`src/rtl/mulalu_if.sv`:
```
// mulalu_if -- pipeline/unit signal bundle for the multiply/divide controller. Rev 1.0
`default_nettype none

interface mulalu_if;
  logic reg_stall;
  logic reg_flush;
  logic op_valid;
  logic op_div;
  logic op_sign;
  logic divisor_zero;
  logic mul_start;
  logic div_start;
  logic unit_sign;
  logic unit_abort;
  logic hilo_we;
  logic alu_stall;
  logic busy;

  modport slave (
    input  reg_stall, reg_flush, op_valid, op_div, op_sign, divisor_zero,
    output mul_start, div_start, unit_sign, unit_abort, hilo_we, alu_stall, busy
  );

  modport master (
    output reg_stall, reg_flush, op_valid, op_div, op_sign, divisor_zero,
    input  mul_start, div_start, unit_sign, unit_abort, hilo_we, alu_stall, busy
  );
endinterface

`default_nettype wire

```
`src/rtl/mulalu_ctrl.sv`:
```
// mulalu_ctrl -- sequences multiplier/divider ops, EX-stage stall and HI/LO write. Rev 1.0
`default_nettype none

module mulalu_ctrl #(
  parameter int MUL_LAT = 2,
  parameter int DIV_LAT = 33
) (
  input  logic     clk,
  input  logic     rst,
  mulalu_if.slave  bus
);

  localparam logic [1:0] S_IDLE = 2'd0;
  localparam logic [1:0] S_RUN  = 2'd1;
  localparam logic [1:0] S_DONE = 2'd2;

  localparam logic [5:0] C_MUL_LD = 6'(MUL_LAT - 1);
  localparam logic [5:0] C_DIV_LD = 6'(DIV_LAT - 1);

  logic [1:0] state_q, state_d;
  logic [5:0] cnt_q, cnt_d;
  logic       sign_q, sign_d;
  logic       div_q, div_d;

  logic w_mul_start;
  logic w_div_start;
  logic w_abort;
  logic w_hilo_we;
  logic w_alu_stall;
  logic w_unit_sign;

  always_comb begin
    state_d     = state_q;
    cnt_d       = cnt_q;
    sign_d      = sign_q;
    div_d       = div_q;
    w_mul_start = 1'b0;
    w_div_start = 1'b0;
    w_abort     = 1'b0;
    w_hilo_we   = 1'b0;
    w_alu_stall = 1'b0;
    case (state_q)
      S_IDLE: begin
        if (!bus.reg_flush && bus.op_valid) begin
          w_alu_stall = 1'b1;
          sign_d      = bus.op_sign;
          div_d       = bus.op_div;
          // Divide by zero never touches the divider; HI/LO stay as they are.
          if (bus.op_div && bus.divisor_zero) begin
            state_d = S_DONE;
          end else begin
            w_mul_start = !bus.op_div;
            w_div_start = bus.op_div;
            cnt_d       = bus.op_div ? C_DIV_LD : C_MUL_LD;
            state_d     = S_RUN;
          end
        end
      end
      S_RUN: begin
        if (bus.reg_flush) begin
          w_abort = 1'b1;
          state_d = S_IDLE;
        end else if (cnt_q != 6'd0) begin
          w_alu_stall = 1'b1;
          cnt_d       = cnt_q - 6'd1;
        end else begin
          w_hilo_we = 1'b1;
          state_d   = bus.reg_stall ? S_DONE : S_IDLE;
        end
      end
      S_DONE: begin
        // Same instruction still sits in EX; wait for it to leave before re-arming.
        if (bus.reg_flush || !bus.reg_stall) begin
          state_d = S_IDLE;
        end
      end
      default: state_d = S_IDLE;
    endcase
  end

  always_ff @(posedge clk or negedge rst) begin
    if (!rst) begin
      state_q <= S_IDLE;
      cnt_q   <= 6'd0;
      sign_q  <= 1'b0;
      div_q   <= 1'b0;
    end else begin
      state_q <= state_d;
      cnt_q   <= cnt_d;
      sign_q  <= sign_d;
      div_q   <= div_d;
    end
  end

  assign w_unit_sign = (w_mul_start || w_div_start) ? bus.op_sign : sign_q;

  // Outputs gated by reset so they drop the instant reset asserts.
  assign bus.mul_start  = rst & w_mul_start;
  assign bus.div_start  = rst & w_div_start;
  assign bus.unit_sign  = rst & w_unit_sign;
  assign bus.unit_abort = rst & w_abort;
  assign bus.hilo_we    = rst & w_hilo_we;
  assign bus.alu_stall  = rst & w_alu_stall;
  assign bus.busy       = rst & (state_q != S_IDLE);

endmodule

`default_nettype wire

```
`src/flat_wrapper.sv`:
```
// flat-port wrapper written by rule: the top's interface ports become plain ports
module mulalu_ctrl_flat 
#(
  parameter int MUL_LAT = 2,
  parameter int DIV_LAT = 33
)
  (clk, rst, bus_reg_stall, bus_reg_flush, bus_op_valid, bus_op_div, bus_op_sign, bus_divisor_zero, bus_mul_start, bus_div_start, bus_unit_sign, bus_unit_abort, bus_hilo_we, bus_alu_stall, bus_busy);
  mulalu_if bus_i ();
  input  logic clk;
  input  logic rst;
  input wire logic [$bits(bus_i.reg_stall)-1:0] bus_reg_stall;
  input wire logic [$bits(bus_i.reg_flush)-1:0] bus_reg_flush;
  input wire logic [$bits(bus_i.op_valid)-1:0] bus_op_valid;
  input wire logic [$bits(bus_i.op_div)-1:0] bus_op_div;
  input wire logic [$bits(bus_i.op_sign)-1:0] bus_op_sign;
  input wire logic [$bits(bus_i.divisor_zero)-1:0] bus_divisor_zero;
  output wire logic [$bits(bus_i.mul_start)-1:0] bus_mul_start;
  output wire logic [$bits(bus_i.div_start)-1:0] bus_div_start;
  output wire logic [$bits(bus_i.unit_sign)-1:0] bus_unit_sign;
  output wire logic [$bits(bus_i.unit_abort)-1:0] bus_unit_abort;
  output wire logic [$bits(bus_i.hilo_we)-1:0] bus_hilo_we;
  output wire logic [$bits(bus_i.alu_stall)-1:0] bus_alu_stall;
  output wire logic [$bits(bus_i.busy)-1:0] bus_busy;
  assign bus_i.reg_stall = bus_reg_stall;
  assign bus_i.reg_flush = bus_reg_flush;
  assign bus_i.op_valid = bus_op_valid;
  assign bus_i.op_div = bus_op_div;
  assign bus_i.op_sign = bus_op_sign;
  assign bus_i.divisor_zero = bus_divisor_zero;
  assign bus_mul_start = bus_i.mul_start;
  assign bus_div_start = bus_i.div_start;
  assign bus_unit_sign = bus_i.unit_sign;
  assign bus_unit_abort = bus_i.unit_abort;
  assign bus_hilo_we = bus_i.hilo_we;
  assign bus_alu_stall = bus_i.alu_stall;
  assign bus_busy = bus_i.busy;
  mulalu_ctrl #(.MUL_LAT(MUL_LAT), .DIV_LAT(DIV_LAT)) u_core (.clk(clk), .rst(rst), .bus(bus_i));
endmodule
```
`config.mk`:
```
export PLATFORM = asap7
export DESIGN_NAME = mulalu_ctrl_flat
export DESIGN_NICKNAME = d
export VERILOG_FILES = /design/src/rtl/mulalu_if.sv /design/src/rtl/mulalu_ctrl.sv /design/src/flat_wrapper.sv
export SDC_FILE = /design/constraint.sdc
export NUM_CORES = 1
export LEC_CHECK = 0
export BUFFER_PORTS_ARGS = -buffer_cell BUFx2_ASAP7_75t_R
export CORE_AREA = 1 1 5.1 5.3
export CORNER = TC
export CTS_BUF_LIST = BUFx4_ASAP7_75t_R
export CTS_CLUSTER_DIAMETER = 50
export CTS_CLUSTER_SIZE = 8
export DETAILED_ROUTE_END_ITERATION = 6
export DIE_AREA = 0 0 6.1 6.3
export PLACE_DENSITY = 0.87
export SYNTH_ARGS = -nofsm -noshare
export SYNTH_HDL_FRONTEND = slang
export SYNTH_SLANG_ARGS = --single-unit
```
`constraint.sdc`:
```
# times in ps, capacitances in fF
create_clock -name clk -period 550 [get_ports clk]
set_clock_uncertainty 5 [all_clocks]
set_input_delay 55 -clock clk [delete_from_list [all_inputs] [get_ports clk]]
set_output_delay 55 -clock clk [all_outputs]
set_load 5 [all_outputs]
```
`asap7_excerpts/config.mk`:
```
# Excerpt of asap7/config.mk
# A value set with ?= is a default, which the design's own settings replace.
export DONT_USE_CELLS          = *x1p*_ASAP7* *xp*_ASAP7*
export DONT_USE_CELLS          += SDF* ICG*
export MIN_ROUTING_LAYER       ?= M2
export MIN_CLK_ROUTING_LAYER   ?= M4
export MAX_ROUTING_LAYER       ?= M7
```
`asap7_excerpts/tech.lef`:
```
# Excerpt of asap7/lef/asap7_tech_1x_201209.lef
LAYER M2
  TYPE ROUTING ;
  DIRECTION HORIZONTAL ;
  WIDTH 0.018 ;
  PITCH 0.045 0.036 ;
END M2
LAYER M3
  TYPE ROUTING ;
  DIRECTION VERTICAL ;
  PITCH 0.036 ;
  WIDTH 0.018 ;
END M3
LAYER M4
  TYPE ROUTING ;
  DIRECTION HORIZONTAL ;
  PITCH 0.048 ;
  WIDTH 0.024 ;
END M4
LAYER M5
  TYPE ROUTING ;
  DIRECTION VERTICAL ;
  PITCH 0.048 ;
  WIDTH 0.024 ;
END M5
LAYER M6
  TYPE ROUTING ;
  DIRECTION HORIZONTAL ;
  PITCH 0.064 ;
  WIDTH 0.032 ;
END M6
LAYER M7
  TYPE ROUTING ;
  DIRECTION VERTICAL ;
  PITCH 0.064 ;
  WIDTH 0.032 ;
  TYPE ROUTING ;
  DIRECTION VERTICAL ;
END M7
# Excerpt of asap7/lef/asap7sc7p5t_28_R_1x_220121a.lef
SITE asap7sc7p5t
  CLASS CORE ;
  SIZE 0.054 BY 0.270 ;
END asap7sc7p5t
```
`asap7_excerpts/setRC.tcl`:
```
# Excerpt of asap7/setRC.tcl
# Resistance in kohm and capacitance in fF, per um of wire. Final timing uses extracted values instead.
set_layer_rc -layer M2 -resistance 4.62311E-02 -capacitance 1.84542E-01
set_layer_rc -layer M3 -resistance 3.63251E-02 -capacitance 1.53955E-01
set_layer_rc -layer M4 -resistance 2.03083E-02 -capacitance 1.89434E-01
set_layer_rc -layer M5 -resistance 1.93005E-02 -capacitance 1.71593E-01
set_layer_rc -layer M6 -resistance 1.18619E-02 -capacitance 1.76146E-01
set_layer_rc -layer M7 -resistance 1.25311E-02 -capacitance 1.47030E-01
set_wire_rc -signal -resistance 3.23151E-02 -capacitance 1.73323E-01
set_wire_rc -clock -resistance 5.13971E-02 -capacitance 1.44549E-01
```
`asap7_excerpts/cells.lib`:
```
/* Parts of the Liberty data used for synthesis and timing (excerpt, values as in the source).
   Cells: for some kinds of gate, the type with the most total area after synthesis of run 1. Some
   cells of the worst setup path after synthesis of run 1 are included. Some of that path's arcs
   have their delay table, in full. Further tables are examples, with their first few index points
   only. All files have the units and conditions of the first. Everything else is left out. */
/* asap7/lib/NLDM/asap7sc7p5t_OA_RVT_TT_nldm_211120.lib.gz */
library (asap7sc7p5t_OA_RVT_TT_nldm_211120) {
  delay_model : table_lookup;
  capacitive_load_unit (1,ff);
  leakage_power_unit : "1pW";
  time_unit : "1ps";
  voltage_unit : "1V";
  input_threshold_pct_fall : 50;
  input_threshold_pct_rise : 50;
  nom_temperature : 25;
  nom_voltage : 0.7;
  output_threshold_pct_fall : 50;
  output_threshold_pct_rise : 50;
  slew_lower_threshold_pct_fall : 10;
  slew_lower_threshold_pct_rise : 10;
  slew_upper_threshold_pct_fall : 90;
  slew_upper_threshold_pct_rise : 90;
  operating_conditions (PVT_0P7V_25C) {
    process : 1;
    temperature : 25;
    voltage : 0.7;
  }
  lu_table_template (delay_template_7x7_x1) {
    variable_1 : input_net_transition;
    variable_2 : total_output_net_capacitance;
  }
  power_lut_template (power_template_7x7_x1) {
    variable_1 : input_transition_time;
    variable_2 : total_output_net_capacitance;
  }
  cell (OA21x2_ASAP7_75t_R) {
    area : 0.10206;
    leakage_power () {
      value : 177.822;
    }
    pin (Y) {
      direction : output;
      function : "(A1 * B) + (A2 * B)";
      timing () {
        related_pin : "A1";
        timing_sense : positive_unate;
        timing_type : combinational;
        cell_rise (delay_template_7x7_x1) {
          index_1 ("5, 10, 20, 40, 80, 160, 320");
          index_2 ("1.44, 2.88, 5.76, 11.52, 23.04, 46.08, 92.16");
          values ( \
            "21.0349, 24.7127, 31.0961, 42.888, 65.8592, 111.526, 202.702", \
            "22.5516, 26.2269, 32.6024, 44.4034, 67.3865, 113.053, 204.213", \
            "25.8528, 29.4723, 35.859, 47.6353, 70.6087, 116.278, 207.46", \
            "31.4207, 35.1185, 41.488, 53.3278, 76.3307, 122.024, 213.208", \
            "39.0918, 42.889, 49.3248, 61.2205, 84.3366, 130.022, 221.215", \
            "49.5126, 53.5061, 60.0619, 71.9549, 95.0135, 140.977, 232.102", \
            "62.9081, 67.4055, 74.4146, 86.3333, 109.276, 155.125, 246.276" \
          );
        }
      }
      internal_power () {
        related_pin : "B";
        when : "(!A1 * A2)";
        rise_power (power_template_7x7_x1) {
          index_1 ("5, 10, 20");
          index_2 ("1.44, 2.88");
          values ( \
            "0.171632, 0.179926", \
            "0.167973, 0.176017", \
            "0.163838, 0.167562" \
          );
        }
      }
    }
    pin (A1) {
      direction : input;
      capacitance : 0.554684;
    }
    pin (A2) {
      direction : input;
      capacitance : 0.584891;
    }
    pin (B) {
      direction : input;
      capacitance : 0.572654;
    }
  }
}
/* asap7/lib/NLDM/asap7sc7p5t_SEQ_RVT_TT_nldm_220123.lib */
library (asap7sc7p5t_SEQ_RVT_TT_nldm_220123) {
  power_lut_template (passive_power_template_7x1) {
    variable_1 : input_transition_time;
  }
  cell (DFFASRHQNx1_ASAP7_75t_R) {
    area : 0.37908;
    leakage_power () {
      value : 288.555;
    }
    pin (QN) {
      direction : output;
      function : "IQN";
    }
    pin (CLK) {
      direction : input;
      capacitance : 0.462899;
      internal_power () {
        when : "(!D * !RESETN * !SETN * !QN)";
        rise_power (passive_power_template_7x1) {
          index_1 ("5, 10");
          values ( \
            "0.267014, 0.264108" \
          );
        }
      }
    }
    pin (D) {
      direction : input;
      capacitance : 0.561679;
    }
    pin (RESETN) {
      direction : input;
      capacitance : 0.73979;
    }
    pin (SETN) {
      direction : input;
      capacitance : 1.07945;
    }
    ff (IQN,IQNN) {
      clear : "!SETN";
      clocked_on : "CLK";
      next_state : "!D";
      preset : "!RESETN";
    }
  }
}
/* asap7/lib/NLDM/asap7sc7p5t_SIMPLE_RVT_TT_nldm_211120.lib.gz */
library (asap7sc7p5t_SIMPLE_RVT_TT_nldm_211120) {
  lu_table_template (delay_template_7x7_x1) {
    variable_1 : input_net_transition;
    variable_2 : total_output_net_capacitance;
  }
  cell (AND3x1_ASAP7_75t_R) {
    area : 0.08748;
    leakage_power () {
      value : 100.76;
    }
    pin (Y) {
      direction : output;
      function : "(A * B * C)";
    }
    pin (A) {
      direction : input;
      capacitance : 0.589755;
    }
    pin (B) {
      direction : input;
      capacitance : 0.553015;
    }
    pin (C) {
      direction : input;
      capacitance : 0.55229;
    }
  }
  cell (AND4x1_ASAP7_75t_R) {
    area : 0.10206;
    pin (Y) {
      direction : output;
      function : "(A * B * C * D)";
      timing () {
        related_pin : "A";
        timing_sense : positive_unate;
        timing_type : combinational;
        cell_rise (delay_template_7x7_x1) {
          index_1 ("5, 10, 20, 40, 80, 160, 320");
          index_2 ("0.72, 1.44, 2.88, 5.76, 11.52, 23.04, 46.08");
          values ( \
            "26.4162, 30.5538, 37.5555, 49.8117, 72.9478, 118.481, 209.32", \
            "27.5484, 31.7214, 38.6715, 50.9295, 74.0567, 119.622, 210.427", \
            "30.1695, 34.3027, 41.2806, 53.5437, 76.6847, 122.23, 213.064", \
            "35.3455, 39.5415, 46.5247, 58.8428, 82.0134, 127.564, 218.403", \
            "42.5399, 46.7576, 53.8977, 66.5194, 89.9489, 135.52, 226.378", \
            "53.2209, 57.5079, 64.6794, 77.1649, 100.572, 146.763, 237.737", \
            "67.9885, 72.8673, 80.2046, 92.7084, 116.077, 162.231, 253.796" \
          );
        }
      }
    }
    pin (A) {
      direction : input;
      capacitance : 0.59462;
    }
    pin (B) {
      direction : input;
      capacitance : 0.552521;
    }
    pin (C) {
      direction : input;
      capacitance : 0.549304;
    }
    pin (D) {
      direction : input;
      capacitance : 0.567779;
    }
  }
}
```
# The excerpt's cells in the synthesized netlist of run 1
synth_cells_by_type:
  columns: ["lib_cell", "n", "total_area_um2"]
  rows:
  - ["DFFASRHQNx1", 9, 3.412]
  - ["OA21x2", 6, 0.612]
  - ["AND3x1", 6, 0.525]
  - ["AND4x1", 5, 0.510]
  - ["other types (20)", 44, 4.432]
  - ["all cells", 70, 9.492]

# Cell delays on the worst setup path before layout of run 1
# Ideal clock, no wire load.
synth_launch:
  path_type: "register to output"
  launch_clock_arrival_ps: 0.0
synth_arcs:
  columns: ["lib_cell", "arc", "edge_in_out", "in_slew_ps", "output_load_fF", "cell_delay_ps", "t_out_ps"]
  rows:
  - ["DFFASRHQNx1", "CLK -> QN", "rise -> rise", 0.0, 5.35, 75.4, 75.4]
  - ["AND4x1", "A -> Y", "rise -> rise", 59.8, 4.91, 58.9, 134.3]
  - ["AND3x1", "B -> Y", "rise -> rise", 50.6, 0.55, 30.9, 165.2]
  - ["OA21x2", "A1 -> Y", "rise -> rise", 12.3, 5.00, 31.7, 196.8]
synth_capture:
  arrival_ps: 196.8
  t_required_ps: 490.0
  setup_slack_ps: 293.2

==> impl_metrics.sql, run 1 <==
INSERT INTO impl_metrics (metric_group, metric, value, unit) VALUES
('outcome', 'status', 'finished clean', ''),
('cells_and_area', 'antenna_cells', '0', ''),
('critical_path', 'worst_setup_path_start_kind', 'flop', ''),
('clocking', 'cts_repair_resize_count', '0', ''),
('critical_path', 'cp_data_required_time', '490', 'ps'),
('detailed_routing', 'num_vias', '806', ''),
('power', 'vdd.ir_drop.worst', '1902', 'uV'),
('yosys', 'synth_adder_area_share', '0', '%'),
('timing', 'layout_worst_path_cycle_share', '61.47', '%'),
('floorplanning', 'die-area', '38.43', 'um^2'),
('clocking', 'cts-root-buf', 'BUFx4_ASAP7_75t_R', ''),
('timing', 'final-hold-violation-count', '0', ''),
('yosys', 'synth_simple_gate_area_share', '32.87', '%'),
('detailed_routing', 'drt-vias-per-instance', '6.397', ''),
('yosys', 'synth_sequential_area_ratio', '35.94', '%'),
('detailed_routing', 'drc', '0', ''),
('detailed_routing', 'wl_per_cell', '1.468', 'um'),
('yosys', 'synth_xor_xnor_area_share', '0', '%'),
('global_routing', 'grt_start_max_net_pins', '17', ''),
('timing', 'setup_repair_after_global_routing_missed_its_margin', 'no', ''),
('yosys', 'synth.cell_area', '9.492', 'um^2'),
('global_routing', 'grt.overflow.total', '0', ''),
('floorplanning', 'chipWidth', '6.100', 'um'),
('timing', 'clock.fmax', '2958', 'MHz'),
('worst_hold_path', 'worst_hold_path_type', 'input port to async pin', ''),
('timing', 'maxSlewHeadroom', '74.04', '%'),
('clocking', 'cts_post_setup_buffers_inserted', '0', ''),
('placement', 'io_buffer_count', '14', ''),
('yosys', 'post_synth_num_cell_types', '24', ''),
('yosys', 'post_synth_inst_count', '70', ''),
('critical_path', 'worstPathArrival', '278', 'ps'),
('clocking', 'numCtsBuffers', '3', ''),
('detailed_routing', 'first_iter_violations', '2', ''),
('floorplanning', 'die_y', '6.300', 'um'),
('flow_run', 'cap_violations', '0', ''),
('critical_path', 'path_class', 'flop to primary output', ''),
('floorplanning', 'core_area', '16.40', 'um^2'),
('timing', 'drv_slew', '0', ''),
('clocking', 'clk_latency', '47', 'ps'),
('timing', 'worst_slew_pin_slew', '83.08', 'ps'),
('global_routing', 'global_route_wire_length_before_repair', '302', 'um'),
('cells_and_area', 'final_layout_size_suffix_gt1_share', '35.42', '%'),
('power', 'p_per_area', '7751', 'mW/mm^2'),
('yosys', 'yosysWarningCount', '1', ''),
('clocking', 'numClockSinks', '9', ''),
('clocking', 'cts.clk_slew.worst_paths', '14', 'ps'),
('detailed_routing', 'routed_wl', '185', 'um'),
('cells_and_area', 'nets', '105', ''),
('floorplanning', 'io_pins', '15', ''),
('cells_and_area', 'areaGrowthSynthToFinish', '27.95', '%'),
('timing', 'finalWorstPathRequiredPeriod', '338.1', 'ps'),
('cells_and_area', 'stdcell_area', '12.15', 'um^2'),
('critical_path', 'critPathMaxFanout', '6', ''),
('yosys', 'largest_family_of_logic_cells_by_synthesized_area', 'simple AND/OR/NAND/NOR gates', ''),
('detailed_routing', 'drt_first_pass_iters', '2', ''),
('yosys', 'synth.avg_cell_area', '0.1356', 'um^2'),
('clocking', 'htree_levels', '1', ''),
('clocking', 'max_clock_buf_depth', '2', ''),
('global_routing', 'first_global_vias', '707', ''),
('floorplanning', 'fp-row-count', '15', ''),
('power', 'p_leak', '7.895', 'nW'),
('detailed_routing', 'drt.antenna.violating_nets', '0', ''),
('yosys', 'yosys_register_bits', '9', ''),
('timing', 'tns', '0', 'ps'),
('placement', 'post_dp_cell_area', '11.74', 'um^2'),
('critical_path', 'cp-end-kind', 'primary output', ''),
('timing', 'finalSetupViolCount', '0', ''),
('global_routing', 'groute.usage.overall', '6.252', '%'),
('floorplanning', 'start_util', '57.87', '%'),
('clocking', 'tritoncts', 'built', ''),
('placement', 'place_hpwl', '145.9', 'um'),
('placement', 'placer_s_final_routability_congestion_estimate', '0.5111', ''),
('clocking', 'cts_hold_buf', '0', ''),
('yosys', 'synth-compound-area-share', '24.88', '%');
## state kept, by name, summed over array words and instances, names as in the netlist
| signal | cells |
|---|---|
| u_core.cnt_q | 6 |
| u_core.state_q | 2 |
| u_core.sign_q | 1 |
## cell families (layout without fill, tap and decap cells)
logic type,Yosys count,in the layout
compound gates,20,20
buf+inv,12,30
flops,9,9
other cells,1,9
simple gates,28,28
## area by class of cell
type                    instances  area [um^2]
clock buffers                   4       0.4082
fillers                        83        4.257
inverters                      12       0.5540
multi-input cells              48        5.482
flip-flops and latches          9        3.412
well taps                      30       0.8748
tie cells                       9       0.3937
repair buffers                 14        1.021
## synth_stat cells
library cell | n | area, um^2
AND4x1_ASAP7_75t_R | 5 | 0.5103
AND2x2_ASAP7_75t_R | 3 | 0.2624
AOI21x1_ASAP7_75t_R | 2 | 0.2333
AOI22x1_ASAP7_75t_R | 2 | 0.2916
NOR3x1_ASAP7_75t_R | 1 | 0.1604
AO22x1_ASAP7_75t_R | 2 | 0.2624
AND5x2_ASAP7_75t_R | 1 | 0.2916
OR4x1_ASAP7_75t_R | 2 | 0.2041
DFFASRHQNx1_ASAP7_75t_R | 9 | 3.412
OA21x2_ASAP7_75t_R | 6 | 0.6124
OAI21x1_ASAP7_75t_R | 2 | 0.2333
OR3x1_ASAP7_75t_R | 2 | 0.1750
INVx2_ASAP7_75t_R | 2 | 0.1166
AND5x1_ASAP7_75t_R | 1 | 0.1166
TIEHIx1_ASAP7_75t_R | 1 | 0.04374
NOR3x2_ASAP7_75t_R | 1 | 0.2916
INVx1_ASAP7_75t_R | 10 | 0.4374
OA211x2_ASAP7_75t_R | 1 | 0.1166
NAND2x1_ASAP7_75t_R | 2 | 0.1750
AND3x1_ASAP7_75t_R | 6 | 0.5249
OR4x2_ASAP7_75t_R | 2 | 0.2333
NOR2x1_ASAP7_75t_R | 2 | 0.1750
AOI211x1_ASAP7_75t_R | 2 | 0.3499
AO21x1_ASAP7_75t_R | 3 | 0.2624
## metal layers
| layer | vias to the layer above | wire length (um) | track usage, % |
|---|---|---|---|
| M1 | 299 | - | - |
| M2 | 437 | 67 | 13.54 |
| M3 | 57 | 91 | 11.80 |
| M4 | 13 | 14 | 2.523 |
| M5 | 0 | 10 | 2.938 |
| M6 | 0 | 0 | 0 |
| M7 | - | 0 | 0 |
## layout by cell type (no fill, tap or decap)
| cell | count |
|---|---|
| AND2x2_ASAP7_75t_R | 3 |
| AND3x1_ASAP7_75t_R | 6 |
| AND4x1_ASAP7_75t_R | 5 |
| AND5x1_ASAP7_75t_R | 1 |
| AND5x2_ASAP7_75t_R | 1 |
| AO21x1_ASAP7_75t_R | 3 |
| AO22x1_ASAP7_75t_R | 2 |
| AOI211x1_ASAP7_75t_R | 2 |
| AOI21x1_ASAP7_75t_R | 2 |
| AOI22x1_ASAP7_75t_R | 2 |
| BUFx2_ASAP7_75t_R | 14 |
| BUFx4_ASAP7_75t_R | 4 |
| DFFASRHQNx1_ASAP7_75t_R | 9 |
| INVx1_ASAP7_75t_R | 10 |
| INVx2_ASAP7_75t_R | 2 |
| NAND2x1_ASAP7_75t_R | 2 |
| NOR2x1_ASAP7_75t_R | 2 |
| NOR3x1_ASAP7_75t_R | 1 |
| NOR3x2_ASAP7_75t_R | 1 |
| OA211x2_ASAP7_75t_R | 1 |
| OA21x2_ASAP7_75t_R | 6 |
| OAI21x1_ASAP7_75t_R | 2 |
| OR3x1_ASAP7_75t_R | 2 |
| OR4x1_ASAP7_75t_R | 2 |
| OR4x2_ASAP7_75t_R | 2 |
| TIEHIx1_ASAP7_75t_R | 9 |
## worst max-delay path, stage by stage, from the launching register on
cell,delay [ps]
DFFASRHQNx1_ASAP7_75t_R,76
AND5x1_ASAP7_75t_R,52
AND2x2_ASAP7_75t_R,30
NOR2x1_ASAP7_75t_R,18
OA21x2_ASAP7_75t_R,27
BUFx2_ASAP7_75t_R,27
## through the flow
stage                     hold slack (ps)  std cells  total power [mW]  setup slack [ps]  util (%)
final                               6.019        126           0.09414             211.9     74.04
after global routing                7.216        126           0.09699             206.7     74.04
after CTS                           6.317        126           0.09372             214.2     74.04
after detailed placement            57.02        122           0.07422             263.1     71.56
after global placement              56.11        122           0.07350             265.2     71.56
after floorplan                     28.84         78           0.06741             293.2         -
## report_power, final
| part | internal [mW] | switching, mW | total [mW] |
|---|---|---|---|
| Sequential | 0.0258 | 0.00960 | 0.0354 |
| Clock | 0.0129 | 0.00651 | 0.0194 |
| Combinational | 0.0182 | 0.0210 | 0.0393 |
## worst paths after layout
path	start	endpoint	slack, ps	cells past startpoint
worst min register to register	u_core.cnt_q[5]	u_core.cnt_q[5]	57	1
min in group clk	bus_op_sign	u_core.sign_q	26	2
max in group asynchronous	rst	u_core.sign_q	517	1
worst max-delay path	u_core.cnt_q[0]	bus_alu_stall	212	5
worst min-delay path	rst	u_core.state_q[0]	6	1
worst max register to register	u_core.state_q[1]	u_core.cnt_q[3]	296	4
Power figures use the tool's default switching activity.
==> run 2: changes to the inputs <==
CORE_AREA = default   (was 1 1 5.1 5.3)
CORE_UTILIZATION = 50   (was default)
DIE_AREA = default   (was 0 0 6.1 6.3)
PLACE_DENSITY = 0.81   (was 0.87)
clock period = 290 ps   (was 550 ps; I/O delays follow)
==> impl_metrics.sql, run 2 (synthesis gave the netlist of run 1 again) <==
INSERT INTO impl_metrics (metric_group, metric, value, unit) VALUES
('detailed_routing', 'routed_wl', '250', 'um'),
('clocking', 'htree_levels', '1', ''),
('detailed_routing', 'drt_first_pass_iters', '2', ''),
('floorplanning', 'fp-row-count', '15', ''),
('outcome', 'status', 'finished clean', ''),
('detailed_routing', 'drt.antenna.violating_nets', '0', ''),
('floorplanning', 'start_util', '54.25', '%'),
('worst_hold_path', 'worst_hold_path_type', 'input port to flop', ''),
('power', 'clock_power_share', '16.7', '%'),
('floorplanning', 'die_y', '6.356', 'um'),
('placement', 'placer_s_final_routability_congestion_estimate', '0.4969', ''),
('power', 'power.share.switching', '39.77', '%'),
('timing', 'drv_slew', '0', ''),
('cells_and_area', 'most-common-layout-cells', 'BUFx2_ASAP7_75t_R, BUFx3_ASAP7_75t_R, INVx1_ASAP7_75t_R, DFFASRHQNx1_ASAP7_75t_R, TIEHIx1_ASAP7_75t_R', ''),
('floorplanning', 'chipWidth', '6.356', 'um'),
('power', 'vdd.ir_drop.worst', '4055', 'uV'),
('placement', 'place_hpwl', '154.7', 'um'),
('critical_path', 'critPathMaxFanout', '4', ''),
('global_routing', 'grt.overflow.total', '0', ''),
('critical_path', 'worst_setup_path_start_kind', 'flop', ''),
('cells_and_area', 'largest_register_ff_count', '6', ''),
('power', 'switchingPower', '81.65', 'uW'),
('global_routing', 'first_global_vias', '842', ''),
('critical_path', 'worstPathArrival', '255', 'ps'),
('cells_and_area', 'nets', '123', ''),
('cells_and_area', 'mostFrequentLayoutCell', 'BUFx2_ASAP7_75t_R', ''),
('cells_and_area', 'final_layout_size_suffix_gt1_share', '46.49', '%'),
('timing', 'setup_repair_after_global_routing_missed_its_margin', 'yes', ''),
('placement', 'post_dp_cell_area', '11.74', 'um^2'),
('timing', 'maxSlewHeadroom', '73.21', '%'),
('power', 'p_per_area', '14900', 'mW/mm^2'),
('cells_and_area', 'top_register', 'u_core.cnt_q', ''),
('clocking', 'max_clock_buf_depth', '2', ''),
('detailed_routing', 'drt-vias-per-instance', '6.701', ''),
('clocking', 'numClockSinks', '9', ''),
('global_routing', 'grt_start_max_net_pins', '10', ''),
('timing', 'clock.fmax', '3459', 'MHz'),
('clocking', 'tritoncts', 'built', ''),
('cells_and_area', 'top_regs', 'u_core.cnt_q (6), u_core.state_q (2), u_core.sign_q (1)', ''),
('timing', 'worst_slew_pin_slew', '85.72', 'ps'),
('critical_path', 'path_class', 'flop to primary output', ''),
('timing', 'finalSetupViolCount', '0', ''),
('placement', 'io_buffer_count', '14', ''),
('clocking', 'numCtsBuffers', '3', ''),
('placement', 'placement_setup_slack', '30.84', 'ps'),
('power', 'pwr-share-comb', '54.7', '%'),
('timing', 'timing.final.ws_setup', '0.8997', 'ps'),
('floorplanning', 'io_pins', '15', ''),
('power', 'seq_power_share', '28.6', '%'),
('global_routing', 'global_route_wire_length_before_repair', '381', 'um'),
('floorplanning', 'core_area', '17.50', 'um^2'),
('clocking', 'clk_latency', '48', 'ps'),
('cells_and_area', 'stdcell_area', '13.78', 'um^2'),
('cells_and_area', 'multi_input_area', '5.555', 'um^2'),
('critical_path', 'cp_data_required_time', '256', 'ps'),
('power', 'power_report.internal_total', '123.6', 'uW'),
('global_routing', 'groute.usage.overall', '7.398', '%'),
('timing', 'finalWorstPathRequiredPeriod', '289.1', 'ps'),
('timing', 'final-hold-violation-count', '0', ''),
('cells_and_area', 'areaGrowthSynthToFinish', '45.15', '%'),
('floorplanning', 'die-area', '40.40', 'um^2'),
('timing', 'layout_worst_path_cycle_share', '99.69', '%'),
('cells_and_area', 'num-fill-cells', '83', ''),
('flow_run', 'cap_violations', '0', ''),
('detailed_routing', 'wl_per_cell', '1.736', 'um'),
('clocking', 'cts.clk_slew.worst_paths', '16', 'ps'),
('power', 'p_leak', '10.60', 'nW'),
('critical_path', 'cp-end-kind', 'primary output', ''),
('detailed_routing', 'num_vias', '965', ''),
('cells_and_area', 'ff_latch_area', '3.412', 'um^2'),
('detailed_routing', 'drc', '0', ''),
('detailed_routing', 'first_iter_violations', '4', ''),
('cells_and_area', 'antenna_cells', '0', ''),
('clocking', 'cts-root-buf', 'BUFx4_ASAP7_75t_R', '');
-- run 2: area by class of cell --
class | instances | area share, %
tie | 9 | 2.857
sequential | 9 | 24.76
clock buffer | 3 | 2.222
multi-input combinational | 48 | 40.32
timing repair buffer | 32 | 19.05
clock inverter | 1 | 0.4233
tap | 30 | 6.349
inverter | 12 | 4.021
-- run 2: what timing repair did --
| action | 4_1_cts | 5_1_grt |
|---|---|---|
| pin swaps | 1 | 1 |
| setup endpoints to repair | 4 | 3 |
| hold buffers | 3 | 0 |
| setup buffers | 9 | 6 |
| resized for setup | 2 | 3 |
| hold endpoints to repair | 10 | 0 |
-- run 2: worst max-delay path: stages, from the launching register on --
cell,delay (ps)
DFFASRHQNx1_ASAP7_75t_R,61
AND5x1_ASAP7_75t_R,51
AND2x4_ASAP7_75t_R,27
NOR2x1_ASAP7_75t_R,15
OA21x2_ASAP7_75t_R,26
BUFx2_ASAP7_75t_R,27
-- run 2: layer usage --
| layer | track usage (%) | part of all wire, % | vias to the layer above | wire length [um] |
|---|---|---|---|---|
| M6 | 0 | 0 | 0 | 0 |
| M5 | 4.215 | 7.2 | 0 | 18 |
| M2 | 15.62 | 32 | 510 | 80 |
| M3 | 14.27 | 48 | 94 | 121 |
| M7 | 0 | 0 | - | 0 |
| M4 | 2.165 | 12 | 26 | 29 |
| M1 | - | - | 335 | - |
-- run 2: power by group through the flow --
stage	registers (mW)	logic, mW	clock network, mW
after detailed placement	0.0670	0.0743	0
after global routing	0.0593	0.116	0.0358
after global placement	0.0667	0.0733	0
after CTS	0.0580	0.101	0.0341
after floorplan	0.0648	0.0631	0
final	0.0587	0.112	0.0344
-- run 2: stage by stage --
step                      utilization (%)  instances  hold WS, ps  power [mW]  TNS, ps
final                               78.75        144        14.77      0.2053        0
after global routing                78.75        144        15.59      0.2112   -5.713
after CTS                           75.08        138        15.12      0.1927        0
after detailed placement            67.08        122        31.84      0.1413        0
after global placement              67.08        122        31.18      0.1399        0
after floorplan                         -         78        2.837      0.1278        0
-- run 2: path summary, 6_finish.rpt --
| kind | start | endpoint | slack [ps] | depth (start not counted) |
|---|---|---|---|---|
| max | u_core.cnt_q[1] | bus_alu_stall | 0.9 | 5 |
| min | bus_op_sign | u_core.sign_q | 15 | 3 |
| max reg2reg | u_core.cnt_q[1] | u_core.cnt_q[0] | 31 | 6 |
| min reg2reg | u_core.cnt_q[5] | u_core.cnt_q[5] | 63 | 1 |
| max in group asynchronous | rst | u_core.sign_q | 243 | 3 |
| min in group asynchronous | rst | u_core.cnt_q[5] | 20 | 3 |
==> run 3: changes to the inputs <==
ABC_AREA = 1   (was default)
CORE_UTILIZATION = 52   (was 50)
PLACE_DENSITY = 0.82   (was 0.81)
==> impl_metrics.sql, run 3 <==
INSERT INTO impl_metrics (metric_group, metric, value, unit) VALUES
('outcome', 'status', 'finished clean', ''),
('global_routing', 'grtUsagem4', '1.961', '%'),
('critical_path', 'cp_data_required_time', '256', 'ps'),
('cells_and_area', 'largest_register_ff_count', '6', ''),
('critical_path', 'worst_setup_path_start_kind', 'flop', ''),
('critical_path', 'slowest_stage', 'DFFASRHQNx1_ASAP7_75t_R', ''),
('global_routing', 'top_usage_layer', 'M3', ''),
('yosys', 'netlist_top_cells_area', 'DFFASRHQNx1_ASAP7_75t_R, OAI21x1_ASAP7_75t_R, NAND2x2_ASAP7_75t_R, NOR2x1_ASAP7_75t_R, NAND2x1_ASAP7_75t_R', ''),
('critical_path', 'cp-end-kind', 'primary output', ''),
('worst_hold_path', 'worst_hold_path_type', 'input port to flop', ''),
('timing', 'layout_worst_path_cycle_share', '98.17', '%'),
('placement', 'placement_setup_slack', '30.44', 'ps'),
('critical_path', 'worstPathArrival', '251', 'ps'),
('yosys', 'synth.cell_area', '11.08', 'um^2'),
('placement', 'place_hpwl', '152.3', 'um'),
('clocking', 'cts.clk_slew.worst_paths', '15', 'ps'),
('cells_and_area', 'areaGrowthSynthToFinish', '35.26', '%'),
('global_routing', 'grt.overflow.total', '0', ''),
('detailed_routing', 'drt.antenna.violating_nets', '0', ''),
('cells_and_area', 'mostFrequentLayoutCell', 'OAI21x1_ASAP7_75t_R', ''),
('yosys', 'yosysWarningCount', '1', ''),
('yosys', 'synth.most_common_cell', 'OAI21x1_ASAP7_75t_R', ''),
('clocking', 'tritoncts', 'built', ''),
('floorplanning', 'chipWidth', '6.616', 'um'),
('floorplanning', 'fp-row-count', '16', ''),
('yosys', 'synth_common_cells', 'OAI21x1_ASAP7_75t_R, INVx1_ASAP7_75t_R, DFFASRHQNx1_ASAP7_75t_R, NOR2x1_ASAP7_75t_R, NAND2x1_ASAP7_75t_R', ''),
('floorplanning', 'die_y', '6.616', 'um'),
('timing', 'maxSlewHeadroom', '83.41', '%'),
('timing', 'drv_slew', '0', ''),
('placement', 'dp_cells', '144', ''),
('detailed_routing', 'dr_wl_m3', '106', 'um'),
('global_routing', 'grt_start_max_net_pins', '10', ''),
('cells_and_area', 'top_register', 'u_core.cnt_q', ''),
('timing', 'worst_slew_pin_slew', '53.09', 'ps'),
('detailed_routing', 'drc', '0', ''),
('power', 'p_leak', '11.14', 'nW'),
('detailed_routing', 'routed_wl', '208', 'um'),
('clocking', 'cts-root-buf', 'BUFx4_ASAP7_75t_R', ''),
('clocking', 'numCtsBuffers', '3', ''),
('yosys', 'ys_async_sr_fraction', '100.0', '%'),
('timing', 'finalWorstPathRequiredPeriod', '284.7', 'ps'),
('floorplanning', 'core_area', '19.83', 'um^2'),
('yosys', 'post_synth_num_cell_types', '21', ''),
('critical_path', 'timing.critical_path.cells', 'BUFx3 > INVx3 > AND3x4 > AND2x4 > OA21x2 > BUFx6f', ''),
('power', 'vdd.ir_drop.worst', '9333', 'uV'),
('clocking', 'max_clock_buf_depth', '2', ''),
('cells_and_area', 'most-common-layout-cells', 'OAI21x1_ASAP7_75t_R, BUFx2_ASAP7_75t_R, INVx1_ASAP7_75t_R, BUFx3_ASAP7_75t_R', ''),
('critical_path', 'worst_r2r_path_depth', '7', ''),
('yosys', 'synth_sequential_area_ratio', '30.79', '%'),
('detailed_routing', 'first_iter_violations', '6', ''),
('cells_and_area', 'post-route-util', '75.59', '%'),
('yosys', 'yosys_register_bits', '9', ''),
('cells_and_area', 'num-fill-cells', '109', ''),
('global_routing', 'groute.usage.overall', '6.255', '%'),
('floorplanning', 'die-area', '43.77', 'um^2'),
('cells_and_area', 'antenna_cells', '0', ''),
('detailed_routing', 'dr_wl_m4', '18', 'um'),
('power', 'p_per_area', '24220', 'mW/mm^2'),
('cells_and_area', 'top_regs', 'u_core.cnt_q (6), u_core.state_q (2), u_core.sign_q (1)', ''),
('yosys', 'synth_top_area_share', '30.79', '%'),
('detailed_routing', 'num_vias', '866', ''),
('floorplanning', 'start_util', '55.88', '%'),
('global_routing', 'global_route_wire_length_before_repair', '348', 'um'),
('yosys', 'post_synth_inst_count', '90', ''),
('critical_path', 'delay_of_the_slowest_critical_path_stage', '71', 'ps'),
('timing', 'tns', '0', 'ps'),
('detailed_routing', 'route.layer.m2.wl', '75', 'um'),
('timing', 'final-hold-violation-count', '0', ''),
('yosys', 'synth.avg_cell_area', '0.1231', 'um^2'),
('detailed_routing', 'drt-vias-per-instance', '5.481', ''),
('global_routing', 'use_m2', '12.91', '%'),
('worst_hold_path', 'min_path_cells', '2', ''),
('placement', 'io_buffer_count', '14', ''),
('timing', 'timing.final.ws_setup', '5.303', 'ps'),
('power', 'p_total', '363.0', 'uW'),
('timing', 'finalSetupViolCount', '0', ''),
('flow_run', 'cap_violations', '0', ''),
('yosys', 'ys.flop_type', 'DFFASRHQNx1_ASAP7_75t_R', ''),
('detailed_routing', 'drt_first_pass_iters', '2', ''),
('floorplanning', 'io_pins', '15', ''),
('cells_and_area', 'final_cells', '158', ''),
('timing', 'clock.fmax', '3513', 'MHz'),
('critical_path', 'path_class', 'flop to primary output', ''),
('critical_path', 'critPathMaxFanout', '3', ''),
('global_routing', 'first_global_vias', '858', ''),
('yosys', 'yosysTopAreaCell', 'DFFASRHQNx1_ASAP7_75t_R', ''),
('detailed_routing', 'wl_per_cell', '1.316', 'um'),
('cells_and_area', 'nets', '135', ''),
('clocking', 'numClockSinks', '9', ''),
('clocking', 'clk_latency', '47', 'ps'),
('global_routing', 'global_route.usage.m3', '13.25', '%'),
('clocking', 'htree_levels', '1', ''),
('cells_and_area', 'final_layout_size_suffix_gt1_share', '42.86', '%'),
('placement', 'placer_s_final_routability_congestion_estimate', '0.4794', '');
==> run 3: final timing paths <==
| kind | startpoint | slack (ps) | to |
|---|---|---|---|
| max | u_core.state_q[0] | 5 | bus_alu_stall |
| min | bus_op_sign | 0.7 | u_core.sign_q |
| max reg2reg | u_core.state_q[0] | 43 | u_core.cnt_q[3] |
| min reg2reg | u_core.cnt_q[5] | 51 | u_core.cnt_q[5] |
| max in group asynchronous | rst | 242 | u_core.cnt_q[1] |
| min in group asynchronous | rst | 21 | u_core.sign_q |
==> run 3: cell type report <==
class / instances / area, um^2 / area share [%]
clock buffer: 4 / 0.4082 / 2.724
inverter: 17 / 0.9040 / 6.031
multi-input combinational: 63 / 6.969 / 46.50
sequential: 9 / 3.412 / 22.76
tap: 32 / 0.9331 / 6.226
tie: 9 / 0.3937 / 2.626
timing repair buffer: 24 / 1.968 / 13.13
==> run 3: critical path, delay by kind of cell, from the launching register on <==
kind / cells / cell delay [ps]
AOI/OAI and AO/OA: 1 / 23
and+or+nand+nor: 2 / 47
buffers and inverters: 3 / 60
DFF: 1 / 71
==> run 3: repair_timing <==
action | 4_1_cts | 5_1_grt
endpoints found under the setup margin | 4 | 2
setup buffers | 8 | 0
resized for setup | 1 | 8
pin swaps | 3 | 2
hold endpoints to repair | 9 | 0
hold buffers | 2 | 0
==> run 3: cells by family after synthesis <==
kind of cell           share of synthesized area, %
AND/OR/NAND/NOR                               34.34
AO/OA/AOI/OAI                                 25.00
buffers and inverters                         8.026
flip-flops                                    30.79
XOR/XNOR                                      1.447
other                                        0.3947
==> run 3: metal layers <==
layer,part of all wire [%],vias to the layer above
M7,0,-
M6,0,0
M5,3.4,0
M4,8.7,10
M3,51,40
M2,36,466
M1,-,350
==> run 3: through the flow <==
step	area (um^2)	hold slack, ps
6_report	14.99	0.6501
5_1_grt	14.99	1.503
4_1_cts	14.65	0.7795
3_5_place_dp	13.38	32.14
3_3_place_gp	13.38	32.30
2_1_floorplan	11.43	2.837
==> run 3: where the power goes <==
group / internal [mW] / total, mW / leakage [nW] / switching [mW]
clock: 0.0245 / 0.0378 / 0.477 / 0.0132
sequential: 0.0579 / 0.0722 / 1.44 / 0.0143
combinational: 0.101 / 0.253 / 9.22 / 0.152
